`src/rtl/vga_sync_receiver_if.sv`:
```
// Link-side bundle for the VGA sync receiver.
// master drives syncs and colour and observes the recovered timing; slave is the receiver.
interface vga_sync_receiver_if;
    logic       hSync;
    logic       vSync;
    logic [2:0] colorIn;
    logic       locked;
    logic       pixelValid;
    logic [8:0] row;
    logic [9:0] column;
    logic [2:0] pixelColor;
    logic       frameStart;
    logic       hErr;
    logic       vErr;
    logic [7:0] errCount;

    modport master (
        output hSync, vSync, colorIn,
        input  locked, pixelValid, row, column, pixelColor,
        input  frameStart, hErr, vErr, errCount
    );

    modport slave (
        input  hSync, vSync, colorIn,
        output locked, pixelValid, row, column, pixelColor,
        output frameStart, hErr, vErr, errCount
    );
endinterface

```
`src/rtl/vga_sync_receiver.sv`:
```
// VGA sync receiver: recovers row/column of visible pixels from hSync/vSync/colour
// and checks line and frame periods, locking only after consistent timing.
module vga_sync_receiver #(
    parameter int unsigned H_VISIBLE = 640,
    parameter int unsigned H_FRONT   = 16,
    parameter int unsigned H_SYNC    = 96,
    parameter int unsigned H_BACK    = 48,
    parameter int unsigned V_VISIBLE = 480,
    parameter int unsigned V_FRONT   = 10,
    parameter int unsigned V_SYNC    = 2,
    parameter int unsigned V_BACK    = 33,
    parameter bit          SYNC_POL  = 1'b0
) (
    input  logic               clk,
    input  logic               rst,
    vga_sync_receiver_if.slave bus
);
    localparam int unsigned H_TOTAL = H_VISIBLE + H_FRONT + H_SYNC + H_BACK;
    localparam int unsigned V_TOTAL = V_VISIBLE + V_FRONT + V_SYNC + V_BACK;

    localparam logic [10:0] H_LAST   = 11'(H_TOTAL - 1);
    localparam logic [10:0] V_LAST   = 11'(V_TOTAL - 1);
    localparam logic [10:0] H_START  = 11'(H_SYNC + H_BACK);
    localparam logic [10:0] H_END    = 11'(H_SYNC + H_BACK + H_VISIBLE);
    localparam logic [10:0] V_START  = 11'(V_SYNC + V_BACK);
    localparam logic [10:0] V_END    = 11'(V_SYNC + V_BACK + V_VISIBLE);
    localparam logic [10:0] TIMEOUT  = 11'(2 * H_TOTAL - 1);
    localparam logic [10:0] CNT_MAX  = '1;

    typedef enum logic [1:0] {
        SEARCH,
        H_OK,
        LOCKED
    } state_t;

    state_t      state, state_nx;

    logic        hs_r, hs_p, vs_r, vs_p;
    logic [2:0]  col_r, col2;
    logic [10:0] hCount, vCount;
    logic        anchor_f;
    logic        have_prev, have_prev_nx;
    logic [1:0]  good_cnt, good_nx;
    logic        measuring, meas_nx;
    logic        herr2, herr_nx;
    logic        verr2, verr_nx;
    logic        fs2, fs_nx;

    logic        h_edge, v_edge, frame_anchor, line_ok, frame_ok, timeout;
    logic        in_win, valid;

    assign h_edge       = (hs_r == SYNC_POL) && (hs_p != SYNC_POL);
    assign v_edge       = (vs_r == SYNC_POL) && (vs_p != SYNC_POL);
    // A pending vSync (or one arriving now) is resolved at the next line start,
    // so mid-line and line-start vSync produce the same line numbering.
    assign frame_anchor = h_edge && (anchor_f || v_edge);
    assign line_ok      = (hCount == H_LAST);
    assign frame_ok     = (vCount == V_LAST);
    assign timeout      = (state != SEARCH) && !h_edge && (hCount == TIMEOUT);

    always_ff @(posedge clk or posedge rst) begin
        if (rst) begin
            hs_r  <= 1'b0;
            hs_p  <= 1'b0;
            vs_r  <= 1'b0;
            vs_p  <= 1'b0;
            col_r <= '0;
        end else begin
            hs_r  <= bus.hSync;
            hs_p  <= hs_r;
            vs_r  <= bus.vSync;
            vs_p  <= vs_r;
            col_r <= bus.colorIn;
        end
    end

    always_ff @(posedge clk or posedge rst) begin
        if (rst) begin
            col2     <= '0;
            hCount   <= '0;
            vCount   <= '0;
            anchor_f <= 1'b0;
        end else begin
            col2 <= col_r;
            if (h_edge)
                hCount <= '0;
            else if (hCount != CNT_MAX)
                hCount <= hCount + 11'd1;

            if (frame_anchor)
                vCount <= '0;
            else if (h_edge && vCount != CNT_MAX)
                vCount <= vCount + 11'd1;

            if (frame_anchor)
                anchor_f <= 1'b0;
            else if (v_edge)
                anchor_f <= 1'b1;
        end
    end

    always_ff @(posedge clk or posedge rst) begin
        if (rst) begin
            state     <= SEARCH;
            have_prev <= 1'b0;
            good_cnt  <= '0;
            measuring <= 1'b0;
            herr2     <= 1'b0;
            verr2     <= 1'b0;
            fs2       <= 1'b0;
        end else begin
            state     <= state_nx;
            have_prev <= have_prev_nx;
            good_cnt  <= good_nx;
            measuring <= meas_nx;
            herr2     <= herr_nx;
            verr2     <= verr_nx;
            fs2       <= fs_nx;
        end
    end

    always_comb begin
        state_nx     = state;
        have_prev_nx = have_prev;
        good_nx      = good_cnt;
        meas_nx      = measuring;
        herr_nx      = 1'b0;
        verr_nx      = 1'b0;
        fs_nx        = 1'b0;

        case (state)
            SEARCH: begin
                if (h_edge) begin
                    if (!have_prev) begin
                        have_prev_nx = 1'b1;
                    end else if (line_ok) begin
                        if (good_cnt == 2'd1) begin
                            state_nx = H_OK;
                            good_nx  = '0;
                            meas_nx  = 1'b0;
                        end else begin
                            good_nx = good_cnt + 2'd1;
                        end
                    end else begin
                        good_nx = '0;
                    end
                end
            end
            H_OK: begin
                if (frame_anchor) begin
                    if (!measuring)
                        meas_nx = 1'b1;
                    else if (frame_ok)
                        state_nx = LOCKED;
                    else
                        verr_nx = 1'b1;
                end
            end
            LOCKED: begin
                if (frame_anchor) begin
                    if (frame_ok) begin
                        fs_nx = 1'b1;
                    end else begin
                        verr_nx  = 1'b1;
                        state_nx = H_OK;
                        meas_nx  = 1'b1;
                    end
                end
            end
            default: state_nx = SEARCH;
        endcase

        // Line-period failures override any frame decision taken above.
        if ((state != SEARCH) && ((h_edge && !line_ok) || timeout)) begin
            herr_nx      = 1'b1;
            fs_nx        = 1'b0;
            state_nx     = SEARCH;
            have_prev_nx = 1'b0;
            good_nx      = '0;
        end
    end

    assign in_win = (hCount >= H_START) && (hCount < H_END) &&
                    (vCount >= V_START) && (vCount < V_END);
    assign valid  = (state == LOCKED) && in_win;

    always_ff @(posedge clk or posedge rst) begin
        if (rst) begin
            bus.locked     <= 1'b0;
            bus.pixelValid <= 1'b0;
            bus.row        <= '0;
            bus.column     <= '0;
            bus.pixelColor <= '0;
            bus.frameStart <= 1'b0;
            bus.hErr       <= 1'b0;
            bus.vErr       <= 1'b0;
            bus.errCount   <= '0;
        end else begin
            bus.locked     <= (state == LOCKED);
            bus.pixelValid <= valid;
            bus.row        <= valid ? 9'(vCount - V_START) : '0;
            bus.column     <= valid ? 10'(hCount - H_START) : '0;
            bus.pixelColor <= valid ? col2 : '0;
            bus.frameStart <= fs2;
            bus.hErr       <= herr2;
            bus.vErr       <= verr2;
            if ((herr2 || verr2) && (bus.errCount != '1))
                bus.errCount <= bus.errCount + 8'd1;
        end
    end
endmodule

```
`src/flat_wrapper.sv`:
```
// flat-port wrapper written by rule: the top's interface ports become plain ports
module vga_sync_receiver_flat 
#(
    parameter int unsigned H_VISIBLE = 640,
    parameter int unsigned H_FRONT   = 16,
    parameter int unsigned H_SYNC    = 96,
    parameter int unsigned H_BACK    = 48,
    parameter int unsigned V_VISIBLE = 480,
    parameter int unsigned V_FRONT   = 10,
    parameter int unsigned V_SYNC    = 2,
    parameter int unsigned V_BACK    = 33,
    parameter bit          SYNC_POL  = 1'b0
)
  (clk, rst, bus_hSync, bus_vSync, bus_colorIn, bus_locked, bus_pixelValid, bus_row, bus_column, bus_pixelColor, bus_frameStart, bus_hErr, bus_vErr, bus_errCount);
  vga_sync_receiver_if bus_i ();
  input  logic clk;
  input  logic rst;
  input wire logic [$bits(bus_i.hSync)-1:0] bus_hSync;
  input wire logic [$bits(bus_i.vSync)-1:0] bus_vSync;
  input wire logic [$bits(bus_i.colorIn)-1:0] bus_colorIn;
  output wire logic [$bits(bus_i.locked)-1:0] bus_locked;
  output wire logic [$bits(bus_i.pixelValid)-1:0] bus_pixelValid;
  output wire logic [$bits(bus_i.row)-1:0] bus_row;
  output wire logic [$bits(bus_i.column)-1:0] bus_column;
  output wire logic [$bits(bus_i.pixelColor)-1:0] bus_pixelColor;
  output wire logic [$bits(bus_i.frameStart)-1:0] bus_frameStart;
  output wire logic [$bits(bus_i.hErr)-1:0] bus_hErr;
  output wire logic [$bits(bus_i.vErr)-1:0] bus_vErr;
  output wire logic [$bits(bus_i.errCount)-1:0] bus_errCount;
  assign bus_i.hSync = bus_hSync;
  assign bus_i.vSync = bus_vSync;
  assign bus_i.colorIn = bus_colorIn;
  assign bus_locked = bus_i.locked;
  assign bus_pixelValid = bus_i.pixelValid;
  assign bus_row = bus_i.row;
  assign bus_column = bus_i.column;
  assign bus_pixelColor = bus_i.pixelColor;
  assign bus_frameStart = bus_i.frameStart;
  assign bus_hErr = bus_i.hErr;
  assign bus_vErr = bus_i.vErr;
  assign bus_errCount = bus_i.errCount;
  vga_sync_receiver #(.H_VISIBLE(H_VISIBLE), .H_FRONT(H_FRONT), .H_SYNC(H_SYNC), .H_BACK(H_BACK), .V_VISIBLE(V_VISIBLE), .V_FRONT(V_FRONT), .V_SYNC(V_SYNC), .V_BACK(V_BACK), .SYNC_POL(SYNC_POL)) u_core (.clk(clk), .rst(rst), .bus(bus_i));
endmodule
```
`config.mk`:
```
export PLATFORM = ihp-sg13g2
export DESIGN_NAME = vga_sync_receiver_flat
export DESIGN_NICKNAME = d
export VERILOG_FILES = /design/src/rtl/vga_sync_receiver_if.sv /design/src/rtl/vga_sync_receiver.sv /design/src/flat_wrapper.sv
export SDC_FILE = /design/constraint.sdc
export NUM_CORES = 1
export LEC_CHECK = 0
export ABC_AREA = 1
export BUFFER_PORTS_ARGS = -buffer_cell sg13g2_buf_1
export CAP_MARGIN = 20
export CORE_ASPECT_RATIO = 1.2
export CORE_MARGIN = 20
export CORE_UTILIZATION = 30
export DETAILED_ROUTE_END_ITERATION = 8
export SYNTH_ARGS = -nofsm -noshare
export SYNTH_HDL_FRONTEND = slang
export SYNTH_SLANG_ARGS = --single-unit
```
`constraint.sdc`:
```
create_clock -name clk -period 2.36 [get_ports clk]
set_input_delay 0.236 -clock clk [delete_from_list [all_inputs] [get_ports clk]]
set_output_delay 0.236 -clock clk [all_outputs]
set_load 0.005 [all_outputs]
```
==> results of run 1 <==
==> metal layers <==
metal / vias up / part of all wire / wire (um)
Metal5: - / 0.00010 / 1
Metal1: 1376 / - / -
Metal4: 2 / 0.015 / 145
Metal2: 1113 / 0.58 / 5610
Metal3: 45 / 0.41 / 3980
==> cell families after synthesis <==
| kind of cell | count (synthesis) | synth area share |
|---|---|---|
| flops | 77 | 0.613 |
| xor+xnor | 8 | 0.0189 |
| simple gates | 184 | 0.247 |
| compound gates | 43 | 0.0643 |
| buf+inv | 51 | 0.0569 |
==> where the power goes <==
group	switching [W]	total, W	internal [W]
logic	0.0000574	0.0000932	0.0000358
registers	0.0000137	0.00181	0.00180
clock network	0.000411	0.00143	0.00102
total	0.000482	0.00334	0.00285
==> registers in the layout, summed over array words and instances, names as in the netlist, 2 cells and up <==
register and count:
u_core.bus.column 10, u_core.bus.errCount 8, u_core.bus.pixelColor 3, u_core.bus.row 9
u_core.col2 3, u_core.col_r 3, u_core.good_cnt 2, u_core.hCount 11
u_core.state 2, u_core.vCount 11
==> cell usage in the layout, fill, tap and decap left out, drive strengths merged <==
master and instances:
dfrbpq 77, dlygate4sd3 4, o21ai 17, inv 48, buf 78, nor3 14, nor4 1, a21oi 25
and2 1, nor2 48, nor2b 9, xnor2 7, nand2 74, nand4 2, a221oi 1, nand3 22
xor2 1, and3 2, nand3b 2, nand2b 9
==> worst max path at each step <==
stage	to	slack (ns)	cells after the start
final	u_core.bus.column[5]	0.76	12
after global routing	u_core.bus.column[1]	0.61	12
after CTS	u_core.bus.column[5]	0.76	12
after detailed placement	u_core.bus.column[5]	0.76	12
after global placement	u_core.bus.column[5]	0.82	12
after floorplan	u_core.anchor_f	0.58	1
==> per-stage QoR <==
step | instance area [sq um] | util | hold slack [ns] | setup WS [ns] | total power (W)
CTS | 7260 | 0.368 | 0.0117 | 0.758 | 0.00336
detailed placement | 6500 | 0.329 | 0.184 | 0.761 | 0.00192
floorplan | 6150 | - | 0.184 | 0.578 | 0.00190
finish | 7330 | 0.371 | 0.0291 | 0.761 | 0.00334
global placement | 6500 | 0.329 | 0.184 | 0.825 | 0.00192
global route | 7330 | 0.371 | 0.0190 | 0.613 | 0.00343
==> cell type report <==
| type | count | area, sq um |
|---|---|---|
| multi-input cells | 235 | 2030 |
| clock inverters | 3 | 16.3 |
| flip-flops and latches | 77 | 3770 |
| repair buffers | 65 | 512 |
| fillers | 1253 | 12400 |
| clock buffers | 17 | 749 |
| inverters | 45 | 249 |
==> worst max-delay path, cell delays in order, from the launching register on <==
cell and delay [ns]:
dfrbpq_1 0.20, nand2_2 0.07, nand2_2 0.06, inv_1 0.06, nand3_1 0.12, nand2_1 0.11
nand2b_2 0.09, nor3_1 0.17, nor2_2 0.07, inv_2 0.08, buf_1 0.20, buf_1 0.20
a21oi_1 0.06
==> what timing repair did <==
action / in CTS / in global routing
hold endpoints to repair: 0 / 4
hold buffers: 0 / 4
setup buffers: 0 / 0
==> results.toml, run 1 <==
[route]
drc = 0
vias = 2536
first_pass_iters = 4
wire_per_inst_um = 22.0
via_per_inst = 5.74
dr.first_iter.drc_count = 104
postRouteAntennaNets = 0
drt_wl_total_um = 9740

[floorplan]
taps = 0
rows = 40
die_h_um = 197
start_util = 0.312
die-area_sq_um = 33600
num_io_pins = 42
core_area_sq_um = 19700
fp.dieW_um = 171

[logic_synthesis]
ys_top_cells_by_area = "dfrbpq_1 (61%), nand2_1 (8.3%), nor2_1 (5.4%), inv_1 (3.8%), a21oi_1 (3.7%)"
synth_flop_cell = "dfrbpq_1"
ys_ff_latch = 77
synth_common_cells = "dfrbpq_1 (77), nand2_1 (70), nor2_1 (46), inv_1 (43), a21oi_1 (25)"
ys_warn_count = 1
ys_types = 28
syn_area_sq_um = 6150
syn-instance-count = 363
yosysTopAreaCell = "dfrbpq_1"
synth_nets = 370
synth.most_common_cell = "dfrbpq_1"
synth.top_cell.area_share = 0.613
yosysSeqAreaShare = 0.613
syn_area_per_cell_sq_um = 17.0

[hold_path]
hold_end = "u_core.vs_r"
min_from = "bus_vSync"
min_path_cells = 1
worstHoldPathType = "in -> reg"

[timing]
max_clock_freq_mhz = 625
fin_crit_ns = 1.60
slew_viol_final = 0
relSlewSlack = 0.876
clock_skew_ns = 0.0148
fin_crit_sh = 0.678
worst_slew_pin_slew_ns = 0.311
tns_ns = 0
drv_fanout = 1
rsz0062_at_grt = "false"
setup_viol = 0
hold_violations = 0

[global_routing]
use_metal4 = 0
grt_pass1_vias = 2552
top_usage_layer = "Metal2"
grt_pass1_wl_um = 15500
grt_use_metal3 = 0.0619
grt_usage = 0.0412
use_metal2 = 0.108
grt_max_degree = 17
antenna_found_initial = 0
grt-ovfl-total = 0

[layout]
final_cells = 442
syn2layout_area_growth_pct = 19.1
drive_gt1_frac = 0.0724
diodes = 0
final_nets = 448

[worst_setup_path]
cp.arrival_ns = 1.77
r2r_slack_ns = 0.76
timing.rr.start = "u_core.vCount[0]"
path_max_fanout = 8
worstPathRequired_ns = 2.53
r2r-end = "u_core.bus.column[5]"
critPathLaunchType = "flip-flop"
crit_start = "u_core.vCount[0]"
path_class = "reg -> reg"
end_kind = "flip-flop"
r2r.worst_path.cells = 12

[cts]
clk_latency_ns = 0.30
htree_levels = 4
clk_pin_slew_ns = 0.03
clockRootBuffer = "buf_8"
cts_tree = "built"
cts_sinks = 77
cts_made_buffers = 17
postCtsResizedCells = 0
clk_path_buf_depth = 2

[run_status]
status = "finished with violations"
violations = "fanout limit"

[place]
io_buffers = 41
post-dp-hpwl_um = 7590
dp_cells = 418
place_congestion = 0.477

[power]
power_density_nw_per_um2 = 455
leakage_nw = 814
ir_worst_vdd_v = 0.00285

[job]
maxCapViolCount = 0
(Power assumes the default switching activity.)
==> run 2, diff against run 1 <==
==> constraint.sdc (replaced) <==
create_clock -name clk -period 1.43 [get_ports clk]
set_input_delay 0.143 -clock clk [delete_from_list [all_inputs] [get_ports clk]]
set_output_delay 0.143 -clock clk [all_outputs]
set_load 0.005 [all_outputs]
==> run 2 against run 1 <==
  * The run still ends with fanout limit unresolved
  * Non-clock buffer count rose by 15
  * Combinational power up 76%
  * Setup slack lost 0.68 ns
  * First-iteration DRC count shrank 11%
  * Hold slack improved by 0.084 ns
  * Sequential power up 66%
  * Clock power is 66% higher
  * Via count up 0.75%
  * Clock skew fell by 0.0067 ns
  * Die area unchanged
  * Fmax is 18% higher
  * Highest routed layer is now Metal4
==> results.toml, run 2 (synthesis results as in run 1) <==
[route]
via_per_inst = 5.59
dr.first_iter.drc_count = 93
postRouteAntennaNets = 0
wl_metal3_um = 4140
drc = 0
vias = 2555
wl_metal2_um = 5830
wl_metal4_um = 118
wire_per_inst_um = 22.1
drt_wl_total_um = 10100
first_pass_iters = 4

[place]
postPlaceCellArea_sq_um = 6610
io_buffers = 41
dp_cells = 429
post-dp-hpwl_um = 7670
place_congestion = 0.478

[cts]
cts_sinks = 77
clk_pin_slew_ns = 0.03
cts_made_buffers = 17
clk_latency_ns = 0.29
htree_levels = 4
clk_path_buf_depth = 2
cts_tree = "built"
clockRootBuffer = "buf_8"

[job]
maxCapViolCount = 0

[worst_setup_path]
crit_start = "u_core.vCount[2]"
path_class = "reg -> reg"
crit_path_frequent_cell = "nand3_1"
worstSetupEndpoint = "u_core.vCount[2]"
cp_top_family = "simple AND/OR/NAND/NOR gates"
path_cells = "nand2_1 -> nor3_2 -> nand3_1 -> nor3_2 -> nand3_1 -> buf_2 -> buf_1 -> nand3_1 -> nand2_1"
cp.arrival_ns = 1.53
timing.rr.start = "u_core.vCount[2]"
crit_cells = 9
path_max_fanout = 7
r2r.worst_path.cells = 9
critPathLaunchType = "flip-flop"
r2r-end = "u_core.vCount[2]"
worstPathRequired_ns = 1.60
cp_slowest_stage_delay_ns = 0.20
path_buf_inv = 2
slowest_stage = "dfrbpq_1"
end_kind = "flip-flop"
r2r_slack_ns = 0.08

[power]
ir_worst_vdd_v = 0.0158
pwr-share-comb = 0.030
p_switching_w = 0.000812
swShare = 0.147
seqPwrFrac = 0.542
intPower_w = 0.00471
power.share.clock = 0.428
power_density_nw_per_um2 = 738
leakage_nw = 812

[floorplan]
num_io_pins = 42
fp.dieW_um = 171
taps = 0
rows = 40
core_area_sq_um = 19700
die_h_um = 197
start_util = 0.312
die-area_sq_um = 33600

[layout]
drive_gt1_frac = 0.0875
utilization = 0.380
layout_commonest_cell = "dfrbpq_1"
final_nets = 463
final_cells = 457
fill_cells = 1218
final_area_sq_um = 7490
largestRegisters = "u_core.hCount x11, u_core.vCount x11, u_core.bus.column x10"
diodes = 0
final_cell_mix = "dfrbpq_1 (77), nand2_1 (70), buf_1 (69)"
syn2layout_area_growth_pct = 21.7

[timing]
slew_viol_final = 0
relSlewSlack = 0.904
hold_violations = 0
max_clock_freq_mhz = 739
setup_viol = 0
hold_ws_ns = 0.113
fin_crit_ns = 1.35
drv_fanout = 1
worst_slew_pin_slew_ns = 0.240
clock_skew_ns = 0.00809
fin_crit_sh = 0.946

[global_routing]
grt_pass1_vias = 2575
grt-ovfl-total = 0
grt_pass1_wl_um = 15900
antenna_found_initial = 0
grt_max_degree = 17
grt_usage = 0.0427

[hold_path]
worstHoldPathType = "in -> async"

[run_status]
violations = "fanout limit"
status = "finished with violations"
==> run 2: cell count changes in the layout (fill, tap and decap cells not counted) <==
cell           previous run  this run
nor3_1                   11        10
inv_2                     2         3
buf_2                     2         4
nor2_2                    2         4
dlygate4sd3_1             4         5
buf_4                     0         1
nor2_1                   46        44
buf_8                     1         2
buf_1                    59        69
nor3_2                    3         4
inv_1                    46        45
==> run 2: power by group through the flow <==
stage	Clock (W)	Combinational, W	Sequential, W
after floorplan	0	0.000111	0.00301
after global placement	0	0.000155	0.00302
after detailed placement	0	0.000157	0.00302
after CTS	0.00242	0.000166	0.00299
after global routing	0.00251	0.000184	0.00300
final	0.00237	0.000164	0.00300
==> run 2: worst min-delay path by stage <==
stage,from,end,slack [ns],cells past startpoint
after floorplan,bus_colorIn[0],u_core.col_r[0],0.18,0
after global routing,rst,u_core.bus.row[8],0.12,2
after CTS,rst,u_core.bus.row[8],0.11,2
final,rst,u_core.bus.row[8],0.11,2
after detailed placement,u_core.col_r[1],u_core.col2[1],0.19,0
after global placement,u_core.fs2,u_core.bus.frameStart,0.19,0
==> run 2: area by class of cell <==
cell class | instances | area (sq um) | share of cell area
flip-flops and latches | 77 | 3770 | 0.504
multi-input cells | 235 | 2050 | 0.273
clock buffers | 17 | 749 | 0.100
repair buffers | 80 | 657 | 0.0877
inverters | 45 | 250 | 0.0334
clock inverters | 3 | 16.3 | 0.00218
==> run 2: metrics by stage <==
step / TNS, ns / total power, W / setup slack (ns)
floorplan: 0 / 0.00313 / 0.318
global placement: 0 / 0.00317 / 0.155
detailed placement: 0 / 0.00318 / 0.0947
CTS: 0 / 0.00558 / 0.0702
global route: -0.0833 / 0.00569 / -0.0246
finish: 0 / 0.00553 / 0.0772
==> run 2: layer usage <==
layer | share of wire | vias to the layer above | global-route usage
Metal3 | 0.41 | 26 | 0.0661
Metal4 | 0.012 | 0 | 0
Metal2 | 0.58 | 1120 | 0.109
Metal5 | 0 | - | 0
Metal1 | - | 1409 | -
==> run 2: repair_timing <==
action,in CTS,in global routing
setup endpoints to repair,0,19
hold endpoints to repair,5,0
hold buffers,5,0
resized for setup,0,4
setup buffers,0,3
==> run 3, diff against run 2 <==
--- a/config.mk
+++ b/config.mk
@@ -8,10 +8,13 @@
 export ABC_AREA = 1
 export BUFFER_PORTS_ARGS = -buffer_cell sg13g2_buf_1
 export CAP_MARGIN = 20
+export CELL_PAD_IN_SITES_DETAIL_PLACEMENT = 1
+export CELL_PAD_IN_SITES_GLOBAL_PLACEMENT = 1
 export CORE_ASPECT_RATIO = 1.2
 export CORE_MARGIN = 20
 export CORE_UTILIZATION = 30
 export DETAILED_ROUTE_END_ITERATION = 8
+export PLACE_DENSITY_LB_ADDON = 0.1
 export SYNTH_ARGS = -nofsm -noshare
 export SYNTH_HDL_FRONTEND = slang
 export SYNTH_SLANG_ARGS = --single-unit
==> run 3 against run 2 <==
  * The run still ends with fanout limit unresolved
  * Via count increased by 2.8%
  * Sequential power about the same
  * Highest routed layer unchanged
  * Register-to-register slack improved by 0.08 ns
  * Utilization increased by 0.55 points
  * Wire length increased by 15%
  * Final cell count increased by 2.2%
  * First-iteration DRC count unchanged
  * Clock power about the same
  * Non-clock buffer count increased by 10
  * Largest cell class unchanged
  * Die area unchanged
  * Sequential cell count unchanged
  * Combinational power increased by 6%
==> results.toml, run 3 (synthesis results as in run 1) <==
[worst_setup_path]
critPathLaunchType = "flip-flop"
worstPathRequired_ns = 1.61
end_kind = "flip-flop"
path_cells = "nand2_2 -> nor3_2 -> nand3_1 -> nor3_2 -> nand3_1 -> buf_4 -> buf_1 -> nand3_1 -> nand2_1"
path_class = "reg -> reg"
slowest_stage = "dfrbpq_1"
crit_path_frequent_cell = "nand3_1"
cp.arrival_ns = 1.45
path_max_fanout = 7
cp_slowest_stage_delay_ns = 0.21

[floorplan]
die_h_um = 197
fp.dieW_um = 171
rows = 40
num_io_pins = 42
taps = 0
die-area_sq_um = 33600
start_util = 0.312
core_area_sq_um = 19700

[route]
wl_metal3_um = 4740
wl_metal4_um = 82
drt_wl_total_um = 11600
drc = 0
wire_per_inst_um = 24.9
dr.first_iter.drc_count = 93
via_per_inst = 5.63
wl_metal2_um = 6800
vias = 2627
postRouteAntennaNets = 0
first_pass_iters = 4

[global_routing]
grt_pass1_wl_um = 18500
grt-ovfl-total = 0
grt_pass1_vias = 2928
grt_max_degree = 17
antenna_found_initial = 0
grt_usage = 0.0494

[run_status]
violations = "fanout limit"
status = "finished with violations"

[layout]
final_nets = 473
largestRegisters = "u_core.hCount x11, u_core.vCount x11, u_core.bus.column x10"
multi_input_area_sq_um = 2060
fill_cells = 1377
final_cell_mix = "dfrbpq_1 (77), buf_1 (76), nand2_1 (68)"
diodes = 0
utilization = 0.385
seqCellArea_sq_um = 3770
drive_gt1_frac = 0.0985
layout_commonest_cell = "dfrbpq_1"
syn2layout_area_growth_pct = 23.5

[timing]
slew_viol_final = 0
relSlewSlack = 0.892
fin_crit_ns = 1.27
clock_skew_ns = 0.00816
rsz0062_at_grt = "false"
setup_viol = 0
tns_ns = 0
hold_violations = 0
max_clock_freq_mhz = 784
drv_fanout = 1
worst_slew_pin_slew_ns = 0.272
fin_crit_sh = 0.892

[power]
swShare = 0.149
p_switching_w = 0.000826
pwr-share-comb = 0.031
power_density_nw_per_um2 = 729
seqPwrFrac = 0.540
intPower_w = 0.00472
power.share.clock = 0.428
leakage_nw = 763
ir_worst_vdd_v = 0.00381

[job]
maxCapViolCount = 0

[place]
post-dp-hpwl_um = 9060
place_congestion = 0.474
io_buffers = 41

[cts]
cts_sinks = 77
cts_tree = "built"
clk_pin_slew_ns = 0.03
htree_levels = 4
clk_latency_ns = 0.30
clockRootBuffer = "buf_8"
cts_made_buffers = 17
clk_path_buf_depth = 2

[hold_path]
worstHoldPathType = "in -> async"
run 3: changes by cell type in the layout (fill, tap and decap cells not counted):
cell,change
buf_2,+1
nand2_2,+2
buf_8,+1
buf_1,+7
nand2_1,-2
nor2_2,+1
buf_4,+1
nor2_1,-1
run 3: final timing paths:
path / from / cells after the start / to / slack (ns)
max in group asynchronous: rst / 4 / u_core.bus.errCount[0] / 0.84
min in group clk: u_core.col_r[1] / 0 / u_core.col2[1] / 0.19
worst max-delay path: u_core.vCount[0] / 9 / u_core.vCount[8] / 0.16
worst min-delay path: rst / 2 / u_core.col_r[1] / 0.13
worst max register to register: u_core.vCount[0] / 9 / u_core.vCount[8] / 0.16
worst min register to register: u_core.col_r[1] / 0 / u_core.col2[1] / 0.19
run 3: what timing repair did:
| action | CTS | global route |
|---|---|---|
| setup buffers | 0 | 2 |
| hold buffers | 5 | 0 |
| setup endpoints to repair | 0 | 23 |
| hold endpoints to repair | 5 | 0 |
| resized for setup | 0 | 6 |
run 3: critical path: cells and delay by family (launching register included):
| family | cells | cell delay [ns] |
|---|---|---|
| buffers and inverters | 2 | 0.24 |
| AND/OR/NAND/NOR | 7 | 0.70 |
| flip-flops | 1 | 0.21 |
run 3: through the flow:
stage          power (W)  cells  area [sq um]  hold slack [ns]  worst slack, ns
2_1_floorplan    0.00313    363          6160            0.175            0.318
3_3_place_gp     0.00318    440          6710            0.184            0.156
3_5_place_dp     0.00318    440          6710            0.185           0.0950
4_1_cts          0.00561    465          7550            0.116           0.0748
5_1_grt          0.00571    467          7600            0.127           0.0113
6_report         0.00554    467          7600            0.125            0.155
run 3: area by class of cell:
cell class	instances	share of cell area
inverters	45	0.0329
multi-input cells	235	0.271
clock inverters	3	0.00215
flip-flops and latches	77	0.496
repair buffers	90	0.0993
clock buffers	17	0.0986
run 3: per-layer routing:
layer / vias to the layer above / share of wire / global-route usage
Metal5: - / 0 / 0
Metal4: 0 / 0.0071 / 0
Metal3: 15 / 0.41 / 0.0741
Metal2: 1180 / 0.59 / 0.130
Metal1: 1432 / - / -
run 3: power by group through the flow:
stage / Clock [W] / Combinational [W] / Sequential (W)
floorplan: 0 / 0.000111 / 0.00301
global placement: 0 / 0.000163 / 0.00302
detailed placement: 0 / 0.000165 / 0.00302
CTS: 0.00244 / 0.000174 / 0.00299
global route: 0.00251 / 0.000198 / 0.00300
finish: 0.00237 / 0.000174 / 0.00299
